### src/rtl/seq_alu_pkg.sv
// Shared encodings for the sequential ALU and its combinational sibling.
// Opcodes, FSM states and the response bundle live here.
package alu_const;

  localparam int unsigned XLEN = 32;
  localparam int unsigned SHW  = 5;

  typedef enum logic [1:0] {
    alu_add = 2'd0,
    alu_sub = 2'd1,
    alu_sll = 2'd2,
    alu_srl = 2'd3
  } alu_op_e;

  typedef enum logic [1:0] {
    S_IDLE  = 2'd0,
    S_SHIFT = 2'd1,
    S_DONE  = 2'd2
  } state_e;

  typedef struct packed {
    logic [XLEN-1:0] res;
    logic            zf;
    logic            of;
    logic            cf;
  } resp_t;

  // True for the two opcodes that go through the shift datapath
  function automatic logic is_shift(alu_op_e op);
    return (op == alu_sll) || (op == alu_srl);
  endfunction

endpackage

### src/rtl/seq_alu_if.sv
// Request/response bundle between a requester and seq_alu.
// master drives requests and resp_ready; slave is the ALU.
interface seq_alu_if;
  import alu_const::*;

  logic            req_valid;
  logic            req_ready;
  logic [XLEN-1:0] a;
  logic [XLEN-1:0] b;
  alu_op_e         ctrl;
  logic            resp_valid;
  logic            resp_ready;
  logic [XLEN-1:0] res;
  logic            zf;
  logic            of;
  logic            cf;

  modport master (
    output req_valid, a, b, ctrl, resp_ready,
    input  req_ready, resp_valid, res, zf, of, cf
  );

  modport slave (
    input  req_valid, a, b, ctrl, resp_ready,
    output req_ready, resp_valid, res, zf, of, cf
  );

endinterface

### src/rtl/addsub32.sv
// 32-bit adder/subtractor with 33-bit sum.
// cf_o is carry for add and borrow (a<b unsigned) for sub.
module addsub32 (
  input  logic [31:0] a_i,
  input  logic [31:0] b_i,
  input  logic        sub_i,
  output logic [31:0] sum_o,
  output logic        cf_o,
  output logic        of_o
);

  logic [31:0] b_eff;
  logic [32:0] sum33;

  // Two's-complement subtract: a + ~b + 1
  always_comb begin
    b_eff = sub_i ? ~b_i : b_i;
    sum33 = {1'b0, a_i} + {1'b0, b_eff}
          + {32'd0, sub_i};
  end

  assign sum_o = sum33[31:0];
  assign cf_o  = sub_i ? ~sum33[32] : sum33[32];

  // Overflow: operand signs (after negation) agree, result sign differs
  assign of_o = sub_i
    ? (a_i[31] != b_i[31]) && (sum33[31] != a_i[31])
    : (a_i[31] == b_i[31]) && (sum33[31] != a_i[31]);

endmodule

### src/rtl/seq_alu.sv
// Sequential ALU: single-cycle add/sub, bit-serial shifts.
// One operation in flight; response held until resp_ready.
module seq_alu
  import alu_const::*;
(
  input  logic       clk,
  input  logic       rst,
  seq_alu_if.slave   bus
);

  state_e          state_q, state_d;
  logic [XLEN-1:0] work_q,  work_d;
  logic [SHW-1:0]  cnt_q,   cnt_d;
  alu_op_e         op_q,    op_d;
  resp_t           rsp_q,   rsp_d;

  logic            accept;
  logic [SHW-1:0]  amt;
  logic            shift_req;
  logic [XLEN-1:0] as_sum;
  logic            as_cf;
  logic            as_of;
  logic [XLEN-1:0] step;
  logic            out_bit;
  logic            last;

  assign accept    = (state_q == S_IDLE) && bus.req_valid;
  assign amt       = bus.b[SHW-1:0];
  assign shift_req = is_shift(bus.ctrl);
  assign last      = (cnt_q == SHW'(1));

  addsub32 u_addsub (
    .a_i   (bus.a),
    .b_i   (bus.b),
    .sub_i (bus.ctrl == alu_sub),
    .sum_o (as_sum),
    .cf_o  (as_cf),
    .of_o  (as_of)
  );

  // One-bit shift of the working register and the bit leaving it
  always_comb begin
    step    = work_q;
    out_bit = 1'b0;
    unique case (1'b1)
      (op_q == alu_sll): begin
        step    = {work_q[XLEN-2:0], 1'b0};
        out_bit = work_q[XLEN-1];
      end
      (op_q == alu_srl): begin
        step    = {1'b0, work_q[XLEN-1:1]};
        out_bit = work_q[0];
      end
      default: begin
        step    = work_q;
        out_bit = 1'b0;
      end
    endcase
  end

  // State register
  always_ff @(posedge clk or posedge rst) begin
    if (rst) begin
      state_q <= S_IDLE;
    end else begin
      state_q <= state_d;
    end
  end

  // Next-state logic
  always_comb begin
    state_d = state_q;
    unique case (state_q)
      S_IDLE: begin
        if (accept) begin
          if (shift_req && (amt != '0)) begin
            state_d = S_SHIFT;
          end else begin
            state_d = S_DONE;
          end
        end
      end
      S_SHIFT: begin
        if (last) begin
          state_d = S_DONE;
        end
      end
      S_DONE: begin
        if (bus.resp_ready) begin
          state_d = S_IDLE;
        end
      end
      default: begin
        state_d = S_IDLE;
      end
    endcase
  end

  // Handshake outputs decode the state; data comes from registers
  always_comb begin
    bus.req_ready  = (state_q == S_IDLE);
    bus.resp_valid = (state_q == S_DONE);
    bus.res        = rsp_q.res;
    bus.zf         = rsp_q.zf;
    bus.of         = rsp_q.of;
    bus.cf         = rsp_q.cf;
  end

  // Datapath next values: capture on accept, step while shifting
  always_comb begin
    work_d = work_q;
    cnt_d  = cnt_q;
    op_d   = op_q;
    rsp_d  = rsp_q;
    if (accept) begin
      op_d   = bus.ctrl;
      work_d = bus.a;
      cnt_d  = amt;
      if (!shift_req) begin
        rsp_d.res = as_sum;
        rsp_d.cf  = as_cf;
        rsp_d.of  = as_of;
        rsp_d.zf  = (as_sum == '0);
      end else if (amt == '0) begin
        rsp_d.res = bus.a;
        rsp_d.cf  = 1'b0;
        rsp_d.of  = 1'b0;
        rsp_d.zf  = (bus.a == '0);
      end
    end else if (state_q == S_SHIFT) begin
      work_d = step;
      cnt_d  = cnt_q - SHW'(1);
      if (last) begin
        rsp_d.res = step;
        rsp_d.cf  = out_bit;
        rsp_d.of  = 1'b0;
        rsp_d.zf  = (step == '0);
      end
    end
  end

  // Datapath registers; reset abandons any operation in flight
  always_ff @(posedge clk or posedge rst) begin
    if (rst) begin
      work_q <= '0;
      cnt_q  <= '0;
      op_q   <= alu_add;
      rsp_q  <= '0;
    end else begin
      work_q <= work_d;
      cnt_q  <= cnt_d;
      op_q   <= op_d;
      rsp_q  <= rsp_d;
    end
  end

endmodule

### src/flat_wrapper.sv
// flat-port wrapper written by rule: the top's interface ports become plain ports
module seq_alu_flat import alu_const::*;
  (clk, rst, bus_req_valid, bus_a, bus_b, bus_ctrl, bus_resp_ready, bus_req_ready, bus_resp_valid, bus_res, bus_zf, bus_of, bus_cf);
  seq_alu_if bus_i ();
  input  logic clk;
  input  logic rst;
  input wire logic [$bits(bus_i.req_valid)-1:0] bus_req_valid;
  input wire logic [$bits(bus_i.a)-1:0] bus_a;
  input wire logic [$bits(bus_i.b)-1:0] bus_b;
  input wire logic [$bits(bus_i.ctrl)-1:0] bus_ctrl;
  input wire logic [$bits(bus_i.resp_ready)-1:0] bus_resp_ready;
  output wire logic [$bits(bus_i.req_ready)-1:0] bus_req_ready;
  output wire logic [$bits(bus_i.resp_valid)-1:0] bus_resp_valid;
  output wire logic [$bits(bus_i.res)-1:0] bus_res;
  output wire logic [$bits(bus_i.zf)-1:0] bus_zf;
  output wire logic [$bits(bus_i.of)-1:0] bus_of;
  output wire logic [$bits(bus_i.cf)-1:0] bus_cf;
  assign bus_i.req_valid = bus_req_valid;
  assign bus_i.a = bus_a;
  assign bus_i.b = bus_b;
  assign bus_i.ctrl = bus_ctrl;
  assign bus_i.resp_ready = bus_resp_ready;
  assign bus_req_ready = bus_i.req_ready;
  assign bus_resp_valid = bus_i.resp_valid;
  assign bus_res = bus_i.res;
  assign bus_zf = bus_i.zf;
  assign bus_of = bus_i.of;
  assign bus_cf = bus_i.cf;
  seq_alu u_core (.clk(clk), .rst(rst), .bus(bus_i));
endmodule
### config.mk
export PLATFORM = asap7
export DESIGN_NAME = seq_alu_flat
export DESIGN_NICKNAME = d
export VERILOG_FILES = /design/src/rtl/seq_alu_pkg.sv /design/src/rtl/seq_alu_if.sv /design/src/rtl/addsub32.sv /design/src/rtl/seq_alu.sv /design/src/flat_wrapper.sv
export SDC_FILE = /design/constraint.sdc
export NUM_CORES = 1
export LEC_CHECK = 0
export BUFFER_PORTS_ARGS = -buffer_cell BUFx4_ASAP7_75t_R
export CORE_MARGIN = 1.2
export CORE_UTILIZATION = 40
export CORNER = BC
export CTS_BUF_LIST = BUFx4_ASAP7_75t_R
export DETAILED_ROUTE_END_ITERATION = 7
export HOLD_SLACK_MARGIN = 15.0
export PLACE_DENSITY_LB_ADDON = 0.12
export SYNTH_ARGS = -nofsm -noshare
export SYNTH_HDL_FRONTEND = slang
export SYNTH_SLANG_ARGS = --single-unit
### constraint.sdc
# times in ps, capacitances in fF
create_clock -name clk -period 1120 [get_ports clk]
set_input_delay 224 -clock clk [delete_from_list [all_inputs] [get_ports clk]]
set_output_delay 224 -clock clk [all_outputs]
set_load 0.5 [all_outputs]
# Yosys cells after proc, flatten, opt, wreduce, memory -nomap -nowiden
# Cells that the tools add are included.
# totals
output_inout_bits	37
input_bits	70
elab_cells	62
ff_bits	76
# op_classes
eq_ne	15
n_mux	19
reduce_logical	15
n_bitwise	2
n_addsub	3
# op_table
cell	count
$mux 35	5
$logic_not 32->1	3
$mux 32	3
$pmux 32 s2	1
$add 32x32->33	1
$add 33x1->33	1
$not 32->32	1
$eq 2x2->1 const B	5
$mux 5	2
$mux 2	4
$pmux 2 s3	1
$reduce_and 3->1	2
$eq 5x1->1 const B	1
$logic_not 5->1	1
$reduce_bool 5->1	1
$sub 5x1->5 const B	1
$eq 2x1->1 const B	2
$logic_and 1x1->1	4
$ne 2x1->1 const B	2
$reduce_bool 2->1	2
$ne 3x3->1 const B	1
$logic_not 2->1	1
$mux 1	2
$ne 1x1->1	2
5 further kinds	5

# Logic depth before layout (Yosys ltp)
# Gate-level depths: netlist (run 1).
# logic_depth
depth_word	9
ltp_mapped	19

# Cells and area by module
# A second synthesis (run 1) with hierarchy kept.
# hier_totals
cells_unflattened	1153
hier_area_um2	136.440
# modules_own_cells
module	area_each_um2	n_inst	cells_per_inst
seq_alu	78.426	1	631
addsub32	58.014	1	522

# Worst setup path after synthesis (run 1)
# Ideal clock, no wire load.
# synth_timing
path_kind	input port to flip-flop
from	input bus_ctrl[1]
to	register u_core.rsp_q, in the netlist u_core.bus.zf
path_stages	19
n_path_buf	5
required_time_ps	1104.7
setup_slack_ps	489.6
t_arrival_ps	615.1
path_cell_list	BUFx6f INVx6 AND2x4 BUFx3 BUFx4f BUFx4f BUFx3 AO21x1 FAx1 INVx1 AO32x2 AO221x2 AO21x1 XNOR2x2 AND5x1 AND5x1 AND5x1 AOI21x1 AOI211x1
# synth_between
elab_chain_len	7
# synth_lines
item	line	source
start, declared	flat_wrapper.sv:10	input wire logic [$bits(bus_i.ctrl)-1:0] bus_ctrl;
$eq 2x1->1	seq_alu.sv:35	.sub_i (bus.ctrl == alu_sub),
$mux 32	addsub32.sv:17	b_eff = sub_i ? ~b_i : b_i;
$add 32x32->33	addsub32.sv:18	sum33 = {1'b0, a_i} + {1'b0, b_eff}
$add 33x1->33	addsub32.sv:19	+ {32'd0, sub_i};
$logic_not 32->1	seq_alu.sv:123	rsp_d.zf = (as_sum == '0);
$mux 35	seq_alu.sv:119	if (!shift_req) begin
$mux 35	seq_alu.sv:115	if (accept) begin
end signal, assigned	seq_alu.sv:153	rsp_q <= rsp_d;
end, declared	seq_alu.sv:15	resp_t rsp_q, rsp_d;
# Parallel ways exist; a longest one is shown, timed or not.
# A chain may end at the register's enable or synchronous reset.

# Worst setup path in the final report (run 1)
# Same ends and word-level chain as after synthesis.

==> impl_metrics.py, run 1 <==
metrics = {
    "run_status": {
        "status": "completed",
    },
    "floorplan": {
        "rows": 70,
        "dieArea_um2": 462,
        "coreArea_um2": 359,
        "start_util_pct": 40.5,
        "boundaryPins": 107,
        "die_h_um": 21.5,
        "die_w_um": 21.5,
    },
    "hold_path": {
        "hp-class": "reg -> reg",
        "worstHoldStart": "u_core.bus.res[27]",
    },
    "finish": {
        "fin_cells": 1473,
        "final_cell_area_um2": 157,
        "syn2layout_area_growth_pct": 7.96,
        "finalNetCount": 1399,
        "diodes": 0,
        "drive_gt1_share_pct": 36.9,
        "fillers": 2036,
    },
    "place": {
        "dp.final_hpwl_mm": 2.96,
        "placed_area_um2": 156,
        "dp.cells": 1457,
        "numPortBuffers": 106,
        "gp_congestion": 0.578,
        "pre_cts_slack_ps": 382,
    },
    "global_route": {
        "grt.total_usage_pct": 9.89,
        "grt_max_degree": 83,
        "grt_pass1_wl_mm": 5.78,
        "grt.overflow.total": 0,
        "grt_pass1_vias": 10300,
    },
    "clock_network": {
        "clk_latency_ps": 50,
        "clk_path_buf_depth": 2,
        "ctsResizeCount": 0,
        "cts_tree": "done",
        "htreeDepth": 3,
        "cts.sinks": 76,
        "cts.reportedPaths.clkPinSlew_ps": 18,
        "cts_made_buffers": 9,
        "cts-root-buf": "BUFx4",
        "ctsHoldBuffers": 0,
        "cts_setup_buffers": 0,
    },
    "yosys": {
        "synthXorXnorAreaFrac_pct": 11.3,
        "ys_seq_elements": 76,
        "synth_comb_area_leader": "compound AO/OA/AOI/OAI gates",
        "yosysSeqAreaShare_pct": 19.8,
        "synth_adder_area_share_pct": 0.320,
        "synthSimpleGateAreaFrac_pct": 22.6,
        "postSynthCellCount": 1238,
        "syn-cell-area_um2": 146,
        "synth_flop_cell": "DFFASRHQNx1",
        "synth_compound_area_share_pct": 35.6,
        "synth_cell_types": 48,
        "ys.warnings.count": 1,
        "avgSynthCellArea_um2": 0.118,
        "async_flop_share_pct": 100,
    },
    "run": {
        "drv_cap": 0,
    },
    "timing": {
        "hold_viol_final": 0,
        "timing.fmax_ghz": 1.45,
        "hold-worst-slack_ps": 39.0,
        "tightest_slew_ps": 243,
        "rsz0062_at_grt": "false",
        "setup_ws_ps": 433,
        "fin_tns_setup_ps": 0,
        "min_period_ps": 687,
        "slew-limit-headroom_pct": 24.0,
        "slew_viol_final": 0,
        "fin_crit_sh_pct": 61.4,
        "finalClockSkew_ps": 4.18,
        "setup_viol": 0,
    },
    "worst_setup_path": {
        "worstPathRequired_ps": 1154,
        "worstPathMaxFanout": 82,
        "cp_cell_sequence": "BUFx4 > INVx6 > NAND2x2 > XNOR2x2 > FAx1 > INVx1 > AO32x2 > AO221x2 > AO21x1 > XNOR2x2 > AND5x1 > AND5x1 > AND5x1 > AOI21x1 > AOI211x1",
        "r2r_start": "u_core.op_q[1]",
        "crit_family": "simple AND/OR/NAND/NOR gates",
        "cp_slowest_stage_delay_ps": 86,
        "critPathLaunchType": "primary input",
        "crit_start": "bus_ctrl[1]",
        "cp_data_arrival_time_ps": 722,
        "crit_top_cell": "AND5x1",
        "path_class": "in -> reg",
        "crit_buf_inv": 3,
        "end_kind": "flop",
        "crit_path_top_delay_cell": "NAND2x2",
    },
    "route": {
        "viasPerCell": 8.18,
        "wl_mm": 3.92,
        "vias": 12100,
        "antenna_left": 0,
        "drc": 0,
        "first_pass_iters": 4,
        "wire_per_inst_um": 2.66,
        "first_iter_violations": 382,
    },
    "power_and_ir_drop": {
        "pwr-share-clk_pct": 7.5,
        "switching_power_mw": 0.365,
        "p_leak_nw": 90.4,
        "cellPowerDensity_mw_per_mm2": 5470,
        "seqPwrFrac_pct": 25.4,
        "switching_share_pct": 42.5,
        "irDropWorstVdd_mv": 2.44,
        "comb_power_share_pct": 67.1,
        "p_int_mw": 0.494,
    },
}
-- worst paths after layout --
path,endpoint,slack [ps],depth (start not counted)
worst max-delay path,u_core.bus.zf,433,15
max in group asynchronous,u_core.work_q[30],829,3
min in group asynchronous,u_core.bus.res[6],190,2
worst max register to register,u_core.bus.zf,724,11
worst min-delay path,u_core.bus.res[27],39,1
worst min register to register,u_core.bus.res[27],39,1
-- logic make-up (layout without fill, tap and decap cells) --
| family | count (synthesis) | count (layout) |
|---|---|---|
| AO/OA/AOI/OAI | 445 | 445 |
| AND/OR/NAND/NOR | 358 | 358 |
| buffers and inverters | 253 | 273 |
| XOR/XNOR | 102 | 102 |
| flip-flops | 76 | 76 |
| adder cells (fa/ha/maj) | 3 | 3 |
| other | 1 | 76 |
-- placed cells by master (no fill, tap or decap), types with 5 or more instances in the layout --
| cell | n |
|---|---|
| NAND3x1 | 6 |
| XNOR2x1 | 5 |
| BUFx3 | 5 |
| TIEHIx1 | 76 |
| AND5x1 | 6 |
| BUFx4 | 115 |
| AO22x1 | 11 |
| AND2x2 | 56 |
| OR5x1 | 9 |
| AOI21x1 | 9 |
| OR4x1 | 22 |
| AND3x1 | 36 |
| AND4x1 | 22 |
| AO221x1 | 48 |
| OA21x2 | 37 |
| OA211x2 | 120 |
| AO211x2 | 8 |
| INVx1 | 143 |
| NAND2x1 | 91 |
| AO21x1 | 142 |
| OAI21x1 | 18 |
| XNOR2x2 | 88 |
| NOR2x1 | 55 |
| OR2x2 | 23 |
| OA31x2 | 7 |
| OAI22x1 | 11 |
| AOI211x1 | 8 |
| XOR2x2 | 9 |
| AO32x1 | 14 |
| OR3x1 | 29 |
| DFFASRHQNx1 | 76 |
-- metal layers --
| metal | GRT usage [%] | up-vias | routed length, um |
|---|---|---|---|
| M5 | 1.85 | 0 | 85 |
| M6 | 0 | 0 | 0 |
| M2 | 24.9 | 6811 | 1620 |
| M4 | 1.87 | 77 | 345 |
| M3 | 19.5 | 648 | 1870 |
| M7 | 0 | - | 0 |
| M1 | - | 4518 | - |
-- final cells by class --
| type | instances | area, um^2 | area share, % |
|---|---|---|---|
| sequential | 76 | 28.8 | 18.3 |
| inverter | 146 | 6.49 | 4.13 |
| timing repair buffer | 111 | 11.3 | 7.16 |
| clock inverter | 7 | 0.598 | 0.380 |
| tap | 140 | 4.08 | 2.60 |
| clock buffer | 9 | 0.919 | 0.584 |
| multi-input combinational | 908 | 102 | 64.7 |
| tie | 76 | 3.32 | 2.11 |
-- flip-flops by register name, summed over array words and instances, names as in the netlist --
name            cells
u_core.bus.zf       1
u_core.state_q      2
u_core.op_q         2
u_core.work_q      32
u_core.bus.of       1
u_core.bus.cf       1
u_core.bus.res     32
u_core.cnt_q        5
-- cell usage after synthesis, types with 11 or more instances --
cell type,n,area (um^2)
AO221x1,48,7.00
OR3x1,29,2.54
OA211x2,120,14.0
DFFASRHQNx1,76,28.8
AO22x1,11,1.44
OAI22x1,11,1.60
OAI21x1,18,2.10
NAND2x1,91,7.96
INVx1,144,6.30
NOR2x1,55,4.81
AND3x1,37,3.24
OR2x2,23,2.01
XNOR2x2,88,14.1
AND2x2,56,4.90
AND4x1,22,2.25
OR4x1,22,2.25
OA21x2,37,3.78
AO21x1,142,12.4
BUFx3,11,0.962
AO32x1,14,1.63
BUFx2,86,6.27
-- per-stage QoR --
step                util (%)  power, mW
finish                  43.8      0.859
CTS                     43.8      0.859
detailed placement      43.4      0.796
global placement        43.4      0.794
floorplan                  -      0.698
global route            43.8      0.894
-- power by group through the flow --
stage / sequential [mW] / clock, mW / combinational [mW]
final: 0.219 / 0.0646 / 0.576
after global routing: 0.222 / 0.0687 / 0.603
after CTS: 0.219 / 0.0654 / 0.575
after detailed placement: 0.221 / 0 / 0.575
after global placement: 0.222 / 0 / 0.572
after floorplan: 0.214 / 0 / 0.484
(Power assumes the default switching activity.)
==> inputs of run 2 (changes only) <==
Clock period 1120 ps to 550 ps, I/O delays scaled along.
==> impl_metrics.py, run 2 (synthesis gave the netlist of run 1 again) <==
metrics = {
    "timing": {
        "timing.fmax_ghz": 2.14,
        "slew_viol_final": 0,
        "hold_viol_final": 0,
        "finalClockSkew_ps": 3.80,
        "tightest_slew_ps": 243,
        "min_period_ps": 468,
        "fin_tns_setup_ps": 0,
        "fin_crit_sh_pct": 85.0,
        "rsz0062_at_grt": "false",
        "slew-limit-headroom_pct": 24.1,
        "setup_viol": 0,
    },
    "global_route": {
        "grt_pass1_vias": 10500,
        "grt.overflow.total": 0,
        "grt_pass1_wl_mm": 5.85,
        "grt.total_usage_pct": 9.92,
        "grt_max_degree": 72,
    },
    "run": {
        "drv_cap": 0,
    },
    "worst_setup_path": {
        "crit_buf_inv": 3,
        "worstPathRequired_ps": 584,
        "r2r_start": "u_core.op_q[1]",
        "cp_slowest_stage_delay_ps": 43,
        "crit_start": "bus_ctrl[1]",
        "crit_top_cell": "AND5x1",
        "critPathLaunchType": "primary input",
        "cp_data_arrival_time_ps": 501,
        "worstPathMaxFanout": 39,
        "cp_cell_sequence": "BUFx4 > INVx6 > AND2x4 > AO21x1 > FAx1 > INVx1 > AO32x2 > AO221x2 > AO21x1 > XNOR2x2 > AND5x1 > AND5x1 > AND5x1 > AOI21x1 > AOI211x1",
        "crit_family": "simple AND/OR/NAND/NOR gates",
        "end_kind": "flop",
        "path_class": "in -> reg",
        "crit_path_top_delay_cell": "AND2x4",
    },
    "route": {
        "top_layer_used": "M6",
        "viasPerCell": 8.16,
        "drc": 0,
        "dr_wl_m3_mm": 1.83,
        "wl_mm": 3.88,
        "vias": 12100,
        "m2Wirelength_mm": 1.60,
        "antenna_left": 0,
        "first_pass_iters": 4,
        "wire_per_inst_um": 2.62,
        "m4_length_um": 363,
        "first_iter_violations": 347,
    },
    "clock_network": {
        "cts.sinks": 76,
        "cts_made_buffers": 9,
        "htreeDepth": 3,
        "cts.reportedPaths.clkPinSlew_ps": 17,
        "cts-root-buf": "BUFx4",
        "cts_tree": "done",
        "ctsHoldBuffers": 0,
        "ctsResizeCount": 0,
        "clk_path_buf_depth": 2,
        "clk_latency_ps": 48,
        "cts_setup_buffers": 0,
    },
    "floorplan": {
        "coreArea_um2": 359,
        "dieArea_um2": 462,
        "boundaryPins": 107,
        "die_w_um": 21.5,
        "rows": 70,
        "start_util_pct": 40.5,
        "die_h_um": 21.5,
    },
    "finish": {
        "syn2layout_area_growth_pct": 8.39,
        "diodes": 0,
        "layout_commonest_cell": "INVx1",
        "finalNetCount": 1406,
        "layout_common_cells": "INVx1 (143), AO21x1 (142), OA211x2 (120)",
        "drive_gt1_share_pct": 37.2,
    },
    "hold_path": {
        "worstHoldStart": "u_core.bus.res[27]",
        "hp-class": "reg -> reg",
    },
    "place": {
        "dp.final_hpwl_mm": 3.01,
        "numPortBuffers": 106,
        "gp_congestion": 0.591,
    },
    "power_and_ir_drop": {
        "cellPowerDensity_mw_per_mm2": 11000,
        "p_leak_nw": 90.9,
        "power_mw": 1.74,
        "irDropWorstVdd_mv": 3.81,
    },
    "run_status": {
        "status": "completed",
    },
}
[run 2: changes by cell type in the layout (fill, tap and decap cells not counted), sizes merged]
cell,change
BUF,+9
INV,-2
[run 2: report_power, final]
group	internal, mW	switching (mW)
sequential	0.358	0.0918
clock	0.0517	0.0745
combinational	0.601	0.565
[run 2: path summary, 6_finish.rpt]
| path | end | slack (ps) | depth (start not counted) |
|---|---|---|---|
| worst min-delay path | u_core.bus.res[27] | 38 | 1 |
| worst max register to register | u_core.bus.zf | 159 | 11 |
| worst max-delay path | u_core.bus.zf | 82 | 15 |
| min in group asynchronous | u_core.bus.res[1] | 103 | 2 |
| max in group asynchronous | u_core.work_q[5] | 339 | 3 |
| worst min register to register | u_core.bus.res[27] | 38 | 1 |
[run 2: stage by stage]
stage	cell area [um^2]	util [%]	setup WS, ps	hold WS, ps	std cells
global placement	156	43.5	34.4	38.8	1464
floorplan	149	-	33.6	36.9	1313
global route	158	43.9	74.7	40.9	1480
finish	158	43.9	82.3	38.3	1480
CTS	158	43.9	86.0	38.8	1480
detailed placement	156	43.5	34.6	38.7	1464
[run 2: cell type report]
cell class	instances	area, um^2
clock buffers	11	1.12
well taps	140	4.08
tie cells	76	3.32
fillers	1987	201
flip-flops and latches	76	28.8
multi-input cells	908	102
clock inverters	5	0.350
inverters	146	6.49
repair buffers	118	11.9
[run 2: layer usage]
layer | vias up | track usage [%]
M4 | 80 | 1.47
M7 | - | 0
M5 | 2 | 1.76
M6 | 0 | 0
M1 | 4531 | -
M2 | 6718 | 25.7
M3 | 753 | 19.3
==> inputs of run 3 (changes only) <==
Settings changed: BUFFER_PORTS_ARGS -buffer_cell BUFx4_ASAP7_75t_R to -buffer_cell BUFx2_ASAP7_75t_R.
==> impl_metrics.py, run 3 (synthesis gave the netlist of run 1 again) <==
metrics = {
    "timing": {
        "fin_tns_setup_ps": 0,
        "slew-limit-headroom_pct": 27.8,
        "hold_viol_final": 0,
        "finalClockSkew_ps": 4.26,
        "tightest_slew_ps": 231,
        "setup_viol": 0,
        "timing.fmax_ghz": 2.35,
        "rsz0062_at_grt": "false",
        "setup_ws_ps": 124,
        "slew_viol_final": 0,
        "hold-worst-slack_ps": 38.9,
        "min_period_ps": 426,
        "fin_crit_sh_pct": 77.5,
    },
    "global_route": {
        "grt.overflow.total": 0,
        "grt_pass1_wl_mm": 5.93,
        "grt_max_degree": 82,
        "grt_pass1_vias": 10500,
        "grt.total_usage_pct": 10.0,
    },
    "floorplan": {
        "coreArea_um2": 359,
        "rows": 70,
        "die_w_um": 21.5,
        "die_h_um": 21.5,
        "dieArea_um2": 462,
        "start_util_pct": 40.5,
        "boundaryPins": 107,
    },
    "finish": {
        "finalNetCount": 1404,
        "fin_cells": 1478,
        "diodes": 0,
        "drive_gt1_share_pct": 37.1,
        "fillers": 2003,
        "layout_commonest_cell": "INVx1",
        "syn2layout_area_growth_pct": 6.37,
        "layout_common_cells": "INVx1 (143), AO21x1 (142), OA211x2 (120)",
        "final_cell_area_um2": 155,
        "utilization_pct": 43.1,
    },
    "clock_network": {
        "cts-root-buf": "BUFx4",
        "ctsResizeCount": 0,
        "clk_path_buf_depth": 2,
        "ctsHoldBuffers": 0,
        "htreeDepth": 3,
        "cts_setup_buffers": 0,
        "cts_tree": "done",
        "cts.reportedPaths.clkPinSlew_ps": 18,
        "clk_latency_ps": 49,
        "cts.sinks": 76,
        "cts_made_buffers": 9,
    },
    "worst_setup_path": {
        "critPathLaunchType": "primary input",
        "end_kind": "flop",
        "path_class": "in -> reg",
        "worstPathRequired_ps": 584,
        "worstPathMaxFanout": 27,
        "cp_data_arrival_time_ps": 460,
        "rrSetupSlack_ps": 152,
    },
    "route": {
        "vias": 12200,
        "first_pass_iters": 4,
        "viasPerCell": 8.26,
        "m4_length_um": 340,
        "wire_per_inst_um": 2.69,
        "dr_wl_m3_mm": 1.87,
        "m2Wirelength_mm": 1.67,
        "first_iter_violations": 498,
        "wl_mm": 3.97,
        "antenna_left": 0,
        "drc": 0,
    },
    "place": {
        "dp.final_hpwl_mm": 3.03,
        "gp_congestion": 0.589,
        "dp.cells": 1462,
        "numPortBuffers": 106,
        "pre_cts_slack_ps": 73.6,
        "placed_area_um2": 153,
    },
    "power_and_ir_drop": {
        "pwr-share-clk_pct": 7.8,
        "seqPwrFrac_pct": 25.9,
        "p_int_mw": 0.968,
        "cellPowerDensity_mw_per_mm2": 11100,
        "irDropWorstVdd_mv": 3.64,
        "power_mw": 1.72,
        "switching_power_mw": 0.749,
        "switching_share_pct": 43.6,
        "comb_power_share_pct": 66.3,
        "p_leak_nw": 87.6,
    },
    "run_status": {
        "status": "completed",
    },
    "run": {
        "drv_cap": 0,
    },
    "hold_path": {
        "hp-class": "reg -> reg",
    },
}
[run 3: final cells by class]
class	instances	area, um^2	share of cell area [%]
clock buffers	9	0.919	0.593
tie cells	76	3.32	2.15
inverters	146	6.49	4.19
flip-flops and latches	76	28.8	18.6
clock inverters	7	0.816	0.527
multi-input cells	908	102	65.7
repair buffers	116	8.72	5.63
well taps	140	4.08	2.63
[run 3: path summary, 6_finish.rpt]
| path | start | to | cells after the start |
|---|---|---|---|
| setup / recovery | bus_ctrl[0] | u_core.bus.zf | 14 |
| max in group asynchronous | rst | u_core.work_q[3] | 3 |
| hold / removal | u_core.bus.res[27] | u_core.bus.res[27] | 1 |
| setup reg to reg | u_core.op_q[1] | u_core.bus.zf | 11 |
| min in group asynchronous | rst | u_core.bus.res[3] | 2 |
| hold reg to reg | u_core.bus.res[27] | u_core.bus.res[27] | 1 |
[run 3: critical path, stage by stage]
cell	delay, ps
BUFx2	25
AND2x4	35
AO21x1	26
FAx1	16
INVx1	12
AO32x2	31
AO221x2	31
AO21x1	26
XNOR2x2	24
AND5x1	30
AND5x1	30
AND5x1	32
AOI21x1	10
AOI211x1	11
[run 3: routing by layer]
metal | global-route usage [%] | part of all wire (%)
M3 | 19.7 | 47
M6 | 0 | 0
M7 | 0 | 0
M5 | 1.96 | 2.5
M4 | 1.65 | 8.6
M2 | 25.5 | 42
[run 3: power by group through the flow]
| stage | registers, mW | clock network, mW | logic, mW |
|---|---|---|---|
| after floorplan | 0.436 | 0 | 0.985 |
| after global placement | 0.451 | 0 | 1.13 |
| after detailed placement | 0.450 | 0 | 1.14 |
| after CTS | 0.445 | 0.135 | 1.14 |
| after global routing | 0.451 | 0.142 | 1.19 |
| final | 0.445 | 0.133 | 1.14 |
